==> src/rtl/bcd_pkg.sv <==
// -----------------------------------------------------------------------------
// bcd_pkg
// Shared constants and helpers for the BCD digit source and its neighbours.
//   DIGIT_W            width of one decimal digit (also used by the decoder)
//   DEFAULT_MAX_DIGIT  highest digit before wrap for a plain decimal counter
//   DEFAULT_TICK_DIV   clk cycles per step tick (1 Hz at a 12 MHz board clock)
//   DECODER_IN_W       width of the seven-segment decoder's numeric input
//   step_digit()       one up/down step with wrap, returns {wrap, next_digit}
//   to_decoder_in()    zero-extends a digit onto the decoder input
// -----------------------------------------------------------------------------
package bcd_pkg;

  localparam int unsigned DIGIT_W           = 4;
  localparam int unsigned DEFAULT_MAX_DIGIT = 9;
  localparam int unsigned DEFAULT_TICK_DIV  = 12000000;
  localparam int unsigned DECODER_IN_W      = 7;

  // One counting step. The wrap flag is returned in the MSB so the caller can
  // unpack carry and digit with a single concatenation.
  function automatic logic [DIGIT_W:0] step_digit(
    input logic [DIGIT_W-1:0] cur,
    input logic               up,
    input logic [DIGIT_W-1:0] max_d
  );
    logic [DIGIT_W:0] res;
    if (up) begin
      if (cur == max_d) res = {1'b1, {DIGIT_W{1'b0}}};
      else              res = {1'b0, cur + DIGIT_W'(1)};
    end else begin
      if (cur == '0)    res = {1'b1, max_d};
      else              res = {1'b0, cur - DIGIT_W'(1)};
    end
    return res;
  endfunction

  // The decoder takes a wider numeric input; digits are simply zero-extended.
  function automatic logic [DECODER_IN_W-1:0] to_decoder_in(
    input logic [DIGIT_W-1:0] d
  );
    return {{(DECODER_IN_W - DIGIT_W){1'b0}}, d};
  endfunction

endpackage

==> src/rtl/bcd_tick_counter_tick_gen.sv <==
// -----------------------------------------------------------------------------
// tick_gen
// Prescaler that divides clk by TICK_DIV while enabled.
//   clk   system clock
//   rst   asynchronous active-high reset, clears the prescaler
//   en    count enable; when low the prescaler holds its value
//   clr   synchronous clear back to 0, wins over counting
//   term  combinational: enabled and sitting on the last count (TICK_DIV-1)
// -----------------------------------------------------------------------------
module tick_gen
  import bcd_pkg::*;
#(
  parameter int unsigned TICK_DIV = DEFAULT_TICK_DIV
) (
  input  logic clk,
  input  logic rst,
  input  logic en,
  input  logic clr,
  output logic term
);

  // A divide-by-1 still needs one bit of storage so the ports stay legal;
  // that bit simply never leaves 0.
  localparam int unsigned PRESC_W = (TICK_DIV > 1) ? $clog2(TICK_DIV) : 1;
  localparam logic [PRESC_W-1:0] TERM_VAL = PRESC_W'(TICK_DIV - 1);

  logic [PRESC_W-1:0] presc_reg;
  logic [PRESC_W-1:0] presc_next;

  assign term = en && (presc_reg == TERM_VAL);

  always_comb begin
    presc_next = presc_reg;
    if (clr) begin
      presc_next = '0;
    end else if (term) begin
      presc_next = '0;
    end else if (en) begin
      presc_next = presc_reg + PRESC_W'(1);
    end
  end

  always_ff @(posedge clk or posedge rst) begin
    if (rst) begin
      presc_reg <= '0;
    end else begin
      presc_reg <= presc_next;
    end
  end

endmodule

==> src/rtl/bcd_tick_counter.sv <==
// -----------------------------------------------------------------------------
// bcd_tick_counter
// Free-running single BCD digit that steps up or down once per prescaler tick.
//   clk        system clock
//   rst        asynchronous active-high reset
//   en         count enable; low freezes prescaler and digit
//   up_dn      1 = count up, 0 = count down
//   load       one-cycle request to load load_val (independent of en)
//   load_val   value to load; values above MAX_DIGIT are ignored
//   digit      current digit, registered, always 0..MAX_DIGIT
//   tick       one-cycle pulse on each step
//   carry      one-cycle pulse when a step wraps, for cascading digits
//   digit_upd  one-cycle pulse whenever digit was written (step or load)
// -----------------------------------------------------------------------------
module bcd_tick_counter
  import bcd_pkg::*;
#(
  parameter int unsigned TICK_DIV  = DEFAULT_TICK_DIV,
  parameter int unsigned MAX_DIGIT = DEFAULT_MAX_DIGIT
) (
  input  logic               clk,
  input  logic               rst,
  input  logic               en,
  input  logic               up_dn,
  input  logic               load,
  input  logic [DIGIT_W-1:0] load_val,
  output logic [DIGIT_W-1:0] digit,
  output logic               tick,
  output logic               carry,
  output logic               digit_upd
);

  localparam logic [DIGIT_W-1:0] MAX_D = DIGIT_W'(MAX_DIGIT);

  logic               load_ok;
  logic               load_bad;
  logic               term;
  logic               step;

  logic [DIGIT_W-1:0] digit_reg;
  logic [DIGIT_W-1:0] digit_next;
  logic               tick_reg;
  logic               tick_next;
  logic               carry_reg;
  logic               carry_next;
  logic               upd_reg;
  logic               upd_next;

  // An out-of-range load is dropped completely: it must not touch the digit,
  // and it also freezes the prescaler for that cycle so a coincident step is
  // deferred rather than lost or taken.
  assign load_ok  = load && (load_val <= MAX_D);
  assign load_bad = load && !load_ok;

  tick_gen #(
    .TICK_DIV (TICK_DIV)
  ) u_tick_gen (
    .clk  (clk),
    .rst  (rst),
    .en   (en && !load_bad),
    .clr  (load_ok),
    .term (term)
  );

  // Any load request, valid or not, blocks the step on that edge.
  assign step = term && !load;

  always_comb begin
    digit_next = digit_reg;
    tick_next  = 1'b0;
    carry_next = 1'b0;
    upd_next   = 1'b0;
    if (load_ok) begin
      digit_next = load_val;
      upd_next   = 1'b1;
    end else if (step) begin
      {carry_next, digit_next} = step_digit(digit_reg, up_dn, MAX_D);
      tick_next = 1'b1;
      upd_next  = 1'b1;
    end
  end

  always_ff @(posedge clk or posedge rst) begin
    if (rst) begin
      digit_reg <= '0;
      tick_reg  <= 1'b0;
      carry_reg <= 1'b0;
      upd_reg   <= 1'b0;
    end else begin
      digit_reg <= digit_next;
      tick_reg  <= tick_next;
      carry_reg <= carry_next;
      upd_reg   <= upd_next;
    end
  end

  assign digit     = digit_reg;
  assign tick      = tick_reg;
  assign carry     = carry_reg;
  assign digit_upd = upd_reg;

endmodule

==> config.mk <==
export PLATFORM = ihp-sg13g2
export DESIGN_NAME = bcd_tick_counter
export DESIGN_NICKNAME = d
export VERILOG_FILES = /design/src/rtl/bcd_pkg.sv /design/src/rtl/bcd_tick_counter_tick_gen.sv /design/src/rtl/bcd_tick_counter.sv
export SDC_FILE = /design/constraint.sdc
export NUM_CORES = 1
export LEC_CHECK = 0
export BUFFER_PORTS_ARGS = -buffer_cell sg13g2_buf_4
export CAP_MARGIN = 40
export CORE_MARGIN = 22
export CORE_UTILIZATION = 54
export CTS_CLUSTER_SIZE = 6
export DETAILED_ROUTE_END_ITERATION = 12
export GPL_TIMING_DRIVEN = 0
export MAX_ROUTING_LAYER = Metal4
export PLACE_DENSITY = 0.75
export SETUP_SLACK_MARGIN = 0.4
export SLEW_MARGIN = 20
export SYNTH_ARGS = -nofsm -noshare
export SYNTH_HDL_FRONTEND = slang
export SYNTH_SLANG_ARGS = --single-unit
export TNS_END_PERCENT = 5
==> constraint.sdc <==
create_clock -name clk -period 1.4 [get_ports clk]
set_input_delay 0.21 -clock clk [delete_from_list [all_inputs] [get_ports clk]]
set_output_delay 0.21 -clock clk [all_outputs]
set_load 0.005 [all_outputs]
# Yosys cells after proc, flatten, opt, wreduce, memory -nomap -nowiden
# Cells that the tools add are included.
# op_classes
shift	0
mul	0
n_reduce_logical	11
n_addsub	3
div	0
magnitude_cmp	1
eq_ne	2
mux	13
bitwise	0
# op_table
op	n
$mux 24	3
$add 24x1->24 const B	1
$eq 24x24->1 const B	1
$mux 5	3
$mux 4	2
$logic_and 1x1->1	5
$mux 1	5
$add 4x1->4 const B	1
$eq 4x4->1 const B	1
$le 4x4->1 const B	1
$logic_not 4->1	1
$sub 4x1->4 const B	1
$logic_not 1->1	3
$reduce_bool 3->1	1
$reduce_bool 2->1	1
# word_totals
n_memories	0
output_inout_bits	7
latchBits	0
ramBits	0
ff_bits	31
elab_cells	35
inputBits	9
mem_bits_ro	0

# Longest topological paths before layout
# Gate-level depths: netlist of the first run.
# depth
depth_word	10
ltp_mapped	6
ltp_nobuf	5

# Cells and area by module
# From an unflattened synthesis of the first run, not the netlist that was laid out.
# unflattened
hier_cells	221
area_unflattened_um2	3356.5
# by_module_without_submodules
module	instances	seq_area_each_um2	area_per_inst_um2	cells_each
tick_gen	1	1175.7	2525.6	159
bcd_tick_counter	1	342.9	830.9	62

# Least setup slack after synthesis of the first run
# OpenSTA, ideal clock, no wires.
# synth_timing
path_type	flip-flop to flip-flop
from	register u_tick_gen.presc_reg[1]
to	register digit_reg[3] (netlist: digit[3])
t_required_ns	1.278
setup_ns	0.122
path_stages_with_launch	6
setup_slack_ns	0.188
period_less_slack_ns	1.212
path_buffers	0
t_arrival_ns	1.090
path_cell_list	dfrbpq_1 and4_1 nand2_2 nor4_2 mux2_2 mux2_1
# synth_via
elab_chain_len	4
# synth_lines
item	line	source
start: declaration	bcd_tick_counter_tick_gen.sv:27	logic [PRESC_W-1:0] presc_reg;
start signal: assignment	bcd_tick_counter_tick_gen.sv:47	presc_reg <= presc_next;
$eq 24x24->1	bcd_tick_counter_tick_gen.sv:30	assign term = en && (presc_reg == TERM_VAL);
$logic_and 1x1->1	bcd_tick_counter_tick_gen.sv:30	
$logic_and 1x1->1	bcd_tick_counter.sv:66	assign step = term && !load;
$reduce_bool 2->1 (no source line)	--	
end signal: assignment	bcd_tick_counter.sv:90	digit_reg <= digit_next;
end: declaration	bcd_tick_counter.sv:40	logic [DIGIT_W-1:0] digit_reg;
# No other way between the ends.
# A chain may end at the register's enable or synchronous reset.

# Worst setup path in the final report of the first run
# layout_timing
from	register u_tick_gen.presc_reg[23]
to	register digit_reg[3] (netlist: digit[3])
# The elaborated chain is that of the path after synthesis.

==> metrics list, run 1 <==
* Run status: finished clean
- In this run, distinct cell masters in the synthesized netlist total 29.
* Min Tclk post-route: ~1.2 ns
- For the worst flop-to-flop path, the logic depth is 6.
* Post-layout power: roughly 1.9 mW
* Buffer and inverter count on the worst path: 1
- Slack of the critical path: about 0.19 ns
- Number of H-tree branching levels: 3
- Among all flip-flop cells after synthesis, the most frequent one is sg13g2_dfrbpq_1.
- Broken down by cell family, the worst path's largest delay share belongs to simple AND/OR/NAND/NOR gates.
- Highest fanout seen on the critical path: 5
- In this run the worst setup path begins at u_tick_gen.presc_reg[23].
- Data on the critical path arrives at its endpoint at between 1 and 1.5 ns.
- The floorplan step set the die width to 121.2 um.
* Cell-by-cell trace of the critical path: and2_1 -> nand4_1 -> nor4_2 -> buf_2 -> mux2_2 -> mux2_1
* Reported leakage power: 144.2 nW
* Cts-stage hold buffer count: 0
- Per-cell routed wire length: between 20 and 25 um
* Max-slew violation total from the final report: 0
- By instance count, the leading cell after synthesis is sg13g2_dfrbpq_1.
- At the end of routability-driven placement, the weighted congestion stood at between 0.5 and 0.6.
- The critical path ends at digit[3].
* Vertical die dimension: roughly 120 um
- In the post-synthesis netlist, the biggest area contributors are sg13g2_dfrbpq_1, sg13g2_nor2_1, sg13g2_xor2_1.
* Post-placement cell area: around 3500 um^2
- Average size of a mapped cell: roughly 16 um^2
- Flop2flop setup slack: 0.19 ns
- Top achievable clock speed: 827.5 MHz
- Biggest area consumer among synthesized cells: sg13g2_dfrbpq_1
- Initial Utilization: between 50% and 60%
- The critical path is of the flop to flop type.
- Largest net degree at the start of global routing: 9
- Number of nets still failing antenna checks after routing: 0
- Global Route Usage Sum: 8.620%
- Summing every instance area after synthesis gives around 3200 um^2.
- Number of tap cells added at floorplan: 0
- The number of antenna violations at the first check in global routing came to 0.
- Wire length of the first global-routing pass: around 10 mm
* Final setup vio count: 0
* Synth-to-Final Area Change: 19.61%
- The number of hold-slack violations in the final timing report came to 0.
- The number of max-fanout violations in the final report is 0.
- Number of buffers on the longest clock path: 2
- In this run, synthesis produced a sequential element count of 31.
- Measured on the finished design, the core utilization comes to about 66%.
* Core box area: just under 6000 um^2
* Post-detailed-route via-to-cell ratio: 6.367
- First-pass DRT Iterations: 4
- Final Net Count: between 200 and 300
- The number of nets handed over by synthesis was just over 200.
* Number of I/O pins: 16
- Startpoint type of the worst setup path: flop
- Unrepaired setup endpoints after global routing: true
* Worst setup EP type: flop
- Cell Count Post-Placement: 225
- Prior to clock tree synthesis, the placed netlist has a worst setup slack of -0.1602 ns.
* Hpwl dp: about 4.4 mm
- Clock tree from TritonCTS: built
- After technology mapping, the gate count stands at between 150 and 200.
* Initial DRC count: 77
- Global routing finished with a remaining overflow of 0.
- TritonCTS created 9 clock buffers.
- Headroom to the max-slew limit came out at between 80% and 90%.
- The finished cells cover 3852 um^2.
- Number of cell rows: 20
- Total detailed-routing wirelength: a little over 6 mm
* Fraction of layout instances using a drive strength above 1: roughly 22%
* Synthesis warning total: 1
- Quantity of I/O buffers inserted on ports: 15
* Clock latency at the later pin of the worst-skew pair: about 0.22 ns
* Worst-path cell with the longest stage delay: sg13g2_dfrbpq_1
* Worst-case vdd ir drop: 0.003482 V
* Reg-to-Reg End: digit[3]
- Summing over every cut layer, the via total after detailed routing is approximately 1600.
- For the pin with the worst max-slew slack, the measured transition is between 0.2 and 0.3 ns.
- Of the post-synthesis cell area, the dominant cell type holds between 40% and 50%.
* Share of the clock period used by the worst path after layout: between 80% and 90%
- Across the run, the number of max-cap violations was 0.
- The register with the most flip-flops in the layout has 24 of them.
- At the worst endpoint, the required time is approximately 1.5 ns.
* Ant diodes: 0
- The share of the Yosys chip area taken by registers is a little under half.
* Critical path's largest stage delay: around 0.2 ns
- The tightest min-delay check is of the input pin to flop type.
* Power per cell area: approximately 500 nW/um^2
- The tree built by TritonCTS fans out to 31 sinks.
- The via count of the first global-routing pass was around 1600.
- The startpoint identified for the worst register-to-register timing path is u_tick_gen.presc_reg[23].
* Area of the die: between 10000 and 15000 um^2
* DRC violations left: 0
- Skew final: 0.006197 ns
- Cell types with the highest counts after synthesis: sg13g2_dfrbpq_1, sg13g2_nor2_1, sg13g2_and2_1
* Min-Delay Path Depth: 3
- Counting buffers and inverters, the worst setup path is 6 cells deep.
- Excluding fillers, the count of instances in the completed layout stands at roughly 250.
* Clk root buf: sg13g2_buf_4
- Clock-pin transition on the worst setup and hold timing paths: 0.04 ns
==> layout by cell type (no fill, tap or decap), drive strengths merged <==
master,instances
nor2,28
mux2,5
nor2b,3
nand3,9
or2,5
a221oi,3
nand3b,1
o21ai,10
dfrbpq,31
nor4,5
xor2,14
or3,1
and4,9
nand4,11
nand2b,3
a21oi,6
nor3,5
xnor2,7
buf,60
and2,15
nand2,10
or4,1
inv,9
==> area by class of cell <==
type	count	area, um^2
clock buffers	9	130.6
flip-flops and latches	31	1542
plain buffers	7	70.76
clock inverters	1	5.443
multi-input cells	151	1608
repair buffers	44	451.8
fillers	281	1954
inverters	8	43.55
==> worst min path at each step <==
stage | to | slack, ns | from
floorplan | u_tick_gen.presc_reg[23] | 0.28 | u_tick_gen.presc_reg[23]
global placement | u_tick_gen.presc_reg[23] | 0.30 | u_tick_gen.presc_reg[23]
detailed placement | u_tick_gen.presc_reg[23] | 0.32 | u_tick_gen.presc_reg[23]
CTS | digit[2] | 0.15 | load_val[2]
global route | digit[0] | 0.15 | load_val[0]
finish | digit[0] | 0.15 | load_val[0]
==> report_power, final <==
group	switching [mW]	internal (mW)
logic	0.113	0.0999
registers	0.0155	1.25
clock network	0.206	0.237
total	0.334	1.58
==> worst register-to-register path: cells and delay by family, from the launching register on <==
kind / cells / stage delay (ns)
simple gates: 3 / 0.45
buf+inv: 1 / 0.14
flops: 1 / 0.20
mux: 2 / 0.30
==> cell families (layout without fill, tap and decap cells) <==
kind of cell | Yosys count | after routing | share of synthesized area (%)
AND/OR/NAND/NOR | 106 | 106 | 31.04
flip-flops | 31 | 31 | 47.15
XOR/XNOR | 21 | 21 | 9.465
AO/OA/AOI/OAI | 19 | 19 | 5.859
buffers and inverters | 15 | 69 | 3.493
multiplexers | 5 | 5 | 2.986
==> layer usage <==
| metal | global-route usage (%) | wire length [um] |
|---|---|---|
| Metal2 | 17.17 | 3362 |
| Metal3 | 8.649 | 2544 |
| Metal4 | 0.03347 | 215 |
| Metal5 | - | 0 |
==> stage by stage <==
step | hold WS [ns] | setup TNS [ns]
after global routing | 0.1488 | 0
final | 0.1523 | 0
after floorplan | 0.2839 | 0
after detailed placement | 0.3187 | -1.222
after CTS | 0.1491 | 0
after global placement | 0.2973 | 0
==> timing repair <==
item / 4_1_cts / 5_1_grt
setup endpoints to repair: 31 / 31
resized for setup: 21 / 3
setup buffers: 16 / 0
pin swaps: 9 / 2
Note: power is estimated with default switching activity, not from simulation.
==> run 2: changes to the inputs <==
--- a/config.mk
+++ b/config.mk
@@ -9,4 +9,6 @@
 export CAP_MARGIN = 40
+export CELL_PAD_IN_SITES_DETAIL_PLACEMENT = 0
+export CELL_PAD_IN_SITES_GLOBAL_PLACEMENT = 1
 export CORE_MARGIN = 22
-export CORE_UTILIZATION = 54
+export CORE_UTILIZATION = 48
 export CTS_CLUSTER_SIZE = 6
@@ -15,3 +17,3 @@
 export MAX_ROUTING_LAYER = Metal4
-export PLACE_DENSITY = 0.75
+export PLACE_DENSITY_LB_ADDON = 0.1
 export SETUP_SLACK_MARGIN = 0.4
--- a/constraint.sdc
+++ b/constraint.sdc
@@ -3,2 +3,2 @@
 set_output_delay 0.21 -clock clk [all_outputs]
-set_load 0.005 [all_outputs]
+set_load 0.02 [all_outputs]
==> metrics list, run 2 (synthesized netlist as in run 1, its figures left out) <==
- Remaining global-route overflow: 0
- Initial Utilization: 49.72%
- Clock buffer count from CTS: 9
* Total detailed-routing wirelength: around 5.9 mm
- Initial DRC count: about 120
- Area of the die: 15850 um^2
- Routed length on Metal3: roughly 2.5 mm
- Cts-stage hold buffer count: 0
- By startpoint and endpoint, the worst setup path is classified as flop to flop.
* Slew HR: ~90%
* Highest fanout seen on the critical path: 3
- Class of the tightest hold or removal check: input pin to flop
- Buffers placed on the I/O ports in this run total 15.
- Data on the critical path is required at its endpoint by roughly 1.5 ns.
- The first global-routing pass estimated between 9 and 10 mm of wire.
* Hpwl dp: around 4.4 mm
- For this run, the top clock speed supported by timing is between 800 and 900 MHz.
- Power spread over the standard cell area amounts to 501.0 nW/um^2.
- Unrepaired setup endpoints after global routing: true
- Before antenna repair, the detailed router went through 4 iterations.
- The number of max-slew violations in the final report is 0.
- DRC violations left: 0
- After detailed routing, the wire length on Metal2 is around 3.2 mm.
- Number of clock sinks: 31
- Global Route Usage Sum: under 10%
* Final total negative setup slack: 0 ns
* Largest net degree at the start of global routing: 9
- Fraction of layout instances using a drive strength above 1: between 10% and 20%
* Clock latency at the later pin of the worst-skew pair: ~0.22 ns
* Least-Margin Pin Slew: 0.2590 ns
- Total via count in the routed design: ~1600
- Counting tap cells, the placed design contains a total of between 200 and 250 instances.
- Synth-to-Final Area Change: 18.99%
- Per-cell routed wire length: 23.58 um
- The longest clock path from root to sink contains 2 buffers.
- The die is 125.9 um tall.
* Max FFs per register: 24
* Max-cap check violation count: 0
- The worst setup path is captured at a flop.
- The via count of the first global-routing pass is approximately 1600.
- Share of the clock period used by the worst path after layout: a little under 90%
- Clock tree from TritonCTS: built
* Final Net Count: 261
- The number of hold-slack violations in the final timing report came to 0.
- The congestion estimate from routability-driven global placement came to ~0.60.
- Arr. time, crit path: 1.32 ns
- For this design the static power due to leakage is 182.9 nW.
- Measured along the x axis, the die boundary spans 125.9 um.
- Worst-case vdd ir drop: 0.004525 V
* Routed wl Metal4: around 170 um
- In this run the standard cell core region covers roughly 6500 um^2.
- The signal on the critical path passes through and4_1 -> and4_1 -> buf_2 -> nand4_1 -> buf_2 -> or4_1 -> nand2_1.
* Number of cell rows: 21
* Post-route worst hold slack: approximately 0.15 ns
- STA classifies the critical path startpoint as a flop.
- Clk root buf: sg13g2_buf_4
* Clock-pin transition on the worst setup and hold timing paths: 0.04 ns
- The finished layout holds about 250 standard cells, fillers aside.
- In this run the count of I/O pins placed on the die edge is 16.
* Post-detailed-route via-to-cell ratio: 6.303
- Number of H-tree branching levels: 3
* Highest-count cells in the layout ignoring fill and taps: sg13g2_nor2_1, sg13g2_buf_1, sg13g2_buf_4
* Most common library cell in the layout ignoring fill and taps: sg13g2_nor2_1
- The number of antenna violations at the first check in global routing was 0.
* Pins over their fanout limit: 0
- Across the placement rows, the number of tap cells is 0.
- Number of nets still failing antenna checks after routing: 0
- The largest single stage delay on the critical path is between 0.15 and 0.2 ns.
- On the critical path, the stage with the largest delay is an instance of sg13g2_dfrbpq_2.
* Run status: finished clean
- Setup violations remaining at the end of the flow were counted as 0.
* Skew final: ~0.0095 ns
- Ant diodes: 0
- Min Tclk post-route: around 1.2 ns
run 2: cell count changes in the layout (fill, tap and decap cells not counted), moves of 2 or more:
cell             previous run  this run
sg13g2_dfrbpq_2            13        10
sg13g2_and2_2               3         1
sg13g2_dfrbpq_1            18        21
sg13g2_and2_1              12        14
run 2: worst max-delay path: cells and delay by family (launching register included):
kind,cells,cell delay (ns)
buffers and inverters,2,0.22
flip-flops,1,0.19
AND/OR/NAND/NOR,5,0.68
run 2: metrics by stage:
step | setup slack, ns | power [mW] | area, um^2 | utilization (%)
6_report | 0.1805 | 1.920 | 3832 | 59.16
5_1_grt | 0.09986 | 1.988 | 3832 | 59.16
4_1_cts | 0.2052 | 1.927 | 3825 | 59.05
3_5_place_dp | -0.1919 | 1.473 | 3525 | 54.43
3_3_place_gp | -0.009777 | 1.455 | 3438 | 53.08
2_1_floorplan | 0.2192 | 1.395 | 3221 | -
run 2: final cells by class:
type | instances | area (um^2)
Buffer | 7 | 70.76
Clock buffer | 9 | 130.6
Clock inverter | 1 | 5.443
Fill cell | 362 | 2645
Inverter | 8 | 43.55
Multi-Input combinational cell | 151 | 1591
Sequential cell | 31 | 1537
Timing Repair Buffer | 44 | 453.6
run 2: final timing paths:
check / start / to / slack [ns] / depth (start not counted)
worst max-delay path: u_tick_gen.presc_reg[3] / u_tick_gen.presc_reg[15] / 0.18 / 7
worst min-delay path: load_val[0] / digit[0] / 0.15 / 3
worst max register to register: u_tick_gen.presc_reg[3] / u_tick_gen.presc_reg[15] / 0.18 / 7
worst min register to register: u_tick_gen.presc_reg[23] / u_tick_gen.presc_reg[23] / 0.32 / 2
max in group asynchronous: rst / u_tick_gen.presc_reg[12] / 0.60 / 4
min in group asynchronous: rst / u_tick_gen.presc_reg[22] / 0.23 / 2
run 2: timing repair:
action,in CTS,in global routing
endpoints found under the setup margin,29,33
setup buffers,16,1
resized for setup,17,0
pin swaps,12,0
run 2: report_power, final:
group | internal (mW) | total, mW | switching (mW)
registers | 1.25 | 1.26 | 0.0170
logic | 0.0988 | 0.213 | 0.115
clock network | 0.237 | 0.443 | 0.206
run 2: layer usage:
layer,share of wire [%],global-route usage (%)
Metal5,0,-
Metal4,2.9,0.1491
Metal3,42,8.512
Metal2,55,14.28
==> run 3: changes to the inputs <==
Settings changed: ABC_AREA from default to 1, CORE_UTILIZATION 48 to 46, PLACE_DENSITY from default to 0.79, PLACE_DENSITY_LB_ADDON 0.1 to default.
==> metrics list, run 3 <==
* Share of Yosys cell area claimed by the top area cell type: between 40% and 50%
- Total detailed-routing wirelength: slightly below 6 mm
* Class of the tightest hold or removal check: input pin to flop
- The worst setup path is launched from a flop.
- The worst pin sits at a relative slew slack of about nine tenths.
- The run finished with clean final reports.
- After synthesis, flip-flops and latches occupy between 40% and 50% of the total area.
- The worst-case IR drop observed on VDD is between 0.004 and 0.005 V.
- Synthesized Nets: around 230
* Number of nets still failing antenna checks after routing: 0
- Clock-pin slew was measured on the worst setup and hold paths at around 0.040 ns.
- The largest total area in the synthesized netlist belongs to sg13g2_dfrbpq_1.
* Required time at the worst-slack endpoint: ~1.5 ns
- Fraction of layout instances using a drive strength above 1: roughly 27%
- Flop2flop setup slack: 0.21 ns
* Unique masters post-synth: 24
- A synthesized cell averages 14.31 um^2.
- For this block, the initial DRC count from the detailed router was just over 70.
* Skew final: 0.008048 ns
* Highest-count cells in the layout ignoring fill and taps: sg13g2_nand2_1, sg13g2_nor2_1, sg13g2_inv_1
* Synthesized netlist cell count: about 220
- Remaining global-route overflow: 0
* Number of H-tree branching levels: 3
* Reported leakage power: 187.7 nW
- Quantity of I/O buffers inserted on ports: 15
* Hold Crit Endpoint: tick
- Min Tclk post-route: 1.187 ns
* Synth-to-Final Area Change: 21.61%
- Final setup vio count: 0
- The synthesized design contains 31 register bits.
- Max FFs per register: 24
- Cell area after synthesis: 3090 um^2
* Finished Layout Cells: between 200 and 300
* Least-Margin Pin Slew: approximately 0.24 ns
- The number of max-slew violations in the final report was 0.
- Unrepaired setup endpoints after global routing: true
- Once layout is complete, the utilization of the core stands at ~58%.
- For this configuration, the core starts out at a cell density of approximately 48%.
- Number of buffers on the longest clock path: 2
* Ant diodes: 0
- Across every metal layer, demand over resource in global routing totals 7.391%.
- Clk root buf: sg13g2_buf_4
- Worst r2r src: u_tick_gen.presc_reg[3]
- Max-cap check violation count: 0
* Most area-consuming cells after synthesis: sg13g2_dfrbpq_1, sg13g2_nand2_1, sg13g2_nor2_1
- STA classifies the critical path endpoint as a flop.
- Entering global routing, the biggest net connects 9 pins.
- The flow inserted 0 tap cells.
- The worst setup path is of the flop to flop kind.
- Dominant synthesized flop cell: sg13g2_dfrbpq_1
* Pre-CTS WS: -0.2317 ns
- Min-Delay Path Depth: 2
* Final Net Count: 276
- Weighted congestion reported at the end of routability-driven placement: between 0.6 and 0.7
- Startpoint of the tightest hold check path: load
* Final hold violation count: 0
- The tree built by TritonCTS fans out to 31 sinks.
- The commonest cells after synthesis are sg13g2_nand2_1, sg13g2_dfrbpq_1, sg13g2_nor2_1.
* Arr. time, crit path: between 1 and 1.5 ns
- 16 I/O pins were placed.
- Including well taps, the total number of placed cells is 239.
* Most common library cell in the layout ignoring fill and taps: sg13g2_nand2_1
- From left edge to right edge, the die measures between 100 and 150 um.
- Hpwl dp: 4.274 mm
* Final total negative setup slack: 0 ns
- The worst register-to-register path ends at digit[0].
* Area of the die: roughly 16000 um^2
- After floorplanning, the core was sized to cover about 6500 um^2.
* Share of the clock period used by the worst path after layout: a little over four fifths
- Most instantiated library cell after synthesis: sg13g2_nand2_1
* Post-detailed-route via-to-cell ratio: 5.722
- Vias in the first global route: 1554
- The worst register-to-register path has a depth of 12.
- The initialized floorplan defines 21 standard-cell rows.
- Power per cell area: around 530 nW/um^2
- Total via count in the routed design: roughly 1500
- Along the worst path, the maximum fanout reaches 8.
- Clock buffer count from CTS: 9
* Clock tree from TritonCTS: built
* Wire length of the first global-routing pass: slightly above 9 mm
- Buffers inserted to repair hold after CTS numbered 0.
- The first TritonRoute pass finished after 4 iterations.
* Slack of the critical path: around 0.21 ns
- Derived from the worst setup path, the maximum achievable clock frequency is 842.3 MHz.
* Clock latency at the later pin of the worst-skew pair: 0.22 ns
* Number of antenna violations at the first check in global routing: 0
* Per-cell routed wire length: between 20 and 25 um
- Vertical die dimension: between 100 and 150 um
- Synthesis warning total: 1
- In the routed design, unresolved DRC markers number 0.
* Pins over their fanout limit: 0
-- run 3: cell types whose count changed after synthesis, moves of 8 or more --
cell,change
sg13g2_nor3_1,+9
sg13g2_xor2_1,-13
sg13g2_and4_1,-9
sg13g2_inv_1,+19
sg13g2_nand2_1,+29
sg13g2_and2_1,-13
sg13g2_nand4_1,-8
sg13g2_a21oi_1,+8
-- run 3: power by group --
part	internal, mW	total (mW)	switching [mW]
sequential	1.25	1.29	0.0380
combinational	0.112	0.251	0.139
clock	0.237	0.444	0.207
total	1.60	1.98	0.384
-- run 3: worst max path at each step --
stage / startpoint / endpoint / slack, ns
3_3_place_gp: load_val[2] / digit[3] / 0.09
6_report: u_tick_gen.presc_reg[3] / digit[0] / 0.21
2_1_floorplan: load_val[2] / digit[1] / 0.34
5_1_grt: u_tick_gen.presc_reg[0] / digit[0] / 0.15
3_5_place_dp: load_val[1] / digit[3] / -0.23
4_1_cts: u_tick_gen.presc_reg[5] / u_tick_gen.presc_reg[17] / 0.24
-- run 3: per-layer routing --
| metal | part of all wire [%] | wire, um | GRT usage, % | up-vias |
|---|---|---|---|---|
| Metal1 | - | - | - | 818 |
| Metal2 | 56 | 3226 | 13.80 | 686 |
| Metal3 | 43 | 2470 | 8.129 | 18 |
| Metal4 | 1.5 | 89 | 0 | 0 |
| Metal5 | 0 | 0 | - | - |
-- run 3: logic make-up (layout without fill, tap and decap cells) --
| kind of cell | after synthesis | in the layout | share of synthesized area (%) |
|---|---|---|---|
| AOI/OAI and AO/OA | 27 | 27 | 8.456 |
| xor gates and xnor gates | 2 | 2 | 0.9395 |
| buffers and inverters | 32 | 82 | 6.577 |
| DFF | 31 | 31 | 49.15 |
| and+or+nand+nor | 124 | 124 | 34.88 |
-- run 3: critical path, cell delays in order (launching register included) --
cell	delay (ns)
sg13g2_dfrbpq_2	0.20
sg13g2_nand2_2	0.05
sg13g2_nor3_2	0.10
sg13g2_buf_1	0.09
sg13g2_nand2_1	0.08
sg13g2_nor2_2	0.11
sg13g2_a21oi_2	0.10
sg13g2_buf_8	0.10
sg13g2_inv_4	0.03
sg13g2_buf_8	0.07
sg13g2_buf_16	0.07
sg13g2_nand2_1	0.04
sg13g2_nand2_1	0.03
-- run 3: timing repair --
item / CTS / global route
setup buffers: 13 / 4
gates resized for setup: 23 / 2
setup endpoints to repair: 23 / 27
pin swaps: 6 / 3
-- run 3: through the flow --
step                power, mW  hold WS (ns)  area [um^2]
detailed placement      1.530        0.2867         3369
CTS                     1.996        0.1238         3718
finish                  1.984        0.1330         3758
global placement        1.513        0.2875         3311
floorplan               1.431        0.2659         3094
global route            2.052        0.1143         3758
-- run 3: cell type report --
class | instances | area [um^2]
fill | 367 | 2720
sequential | 31 | 1530
multi-input combinational | 153 | 1421
timing repair buffer | 40 | 466.3
inverter | 30 | 174.2
clock buffer | 9 | 130.6
buffer | 2 | 30.84
clock inverter | 1 | 5.443
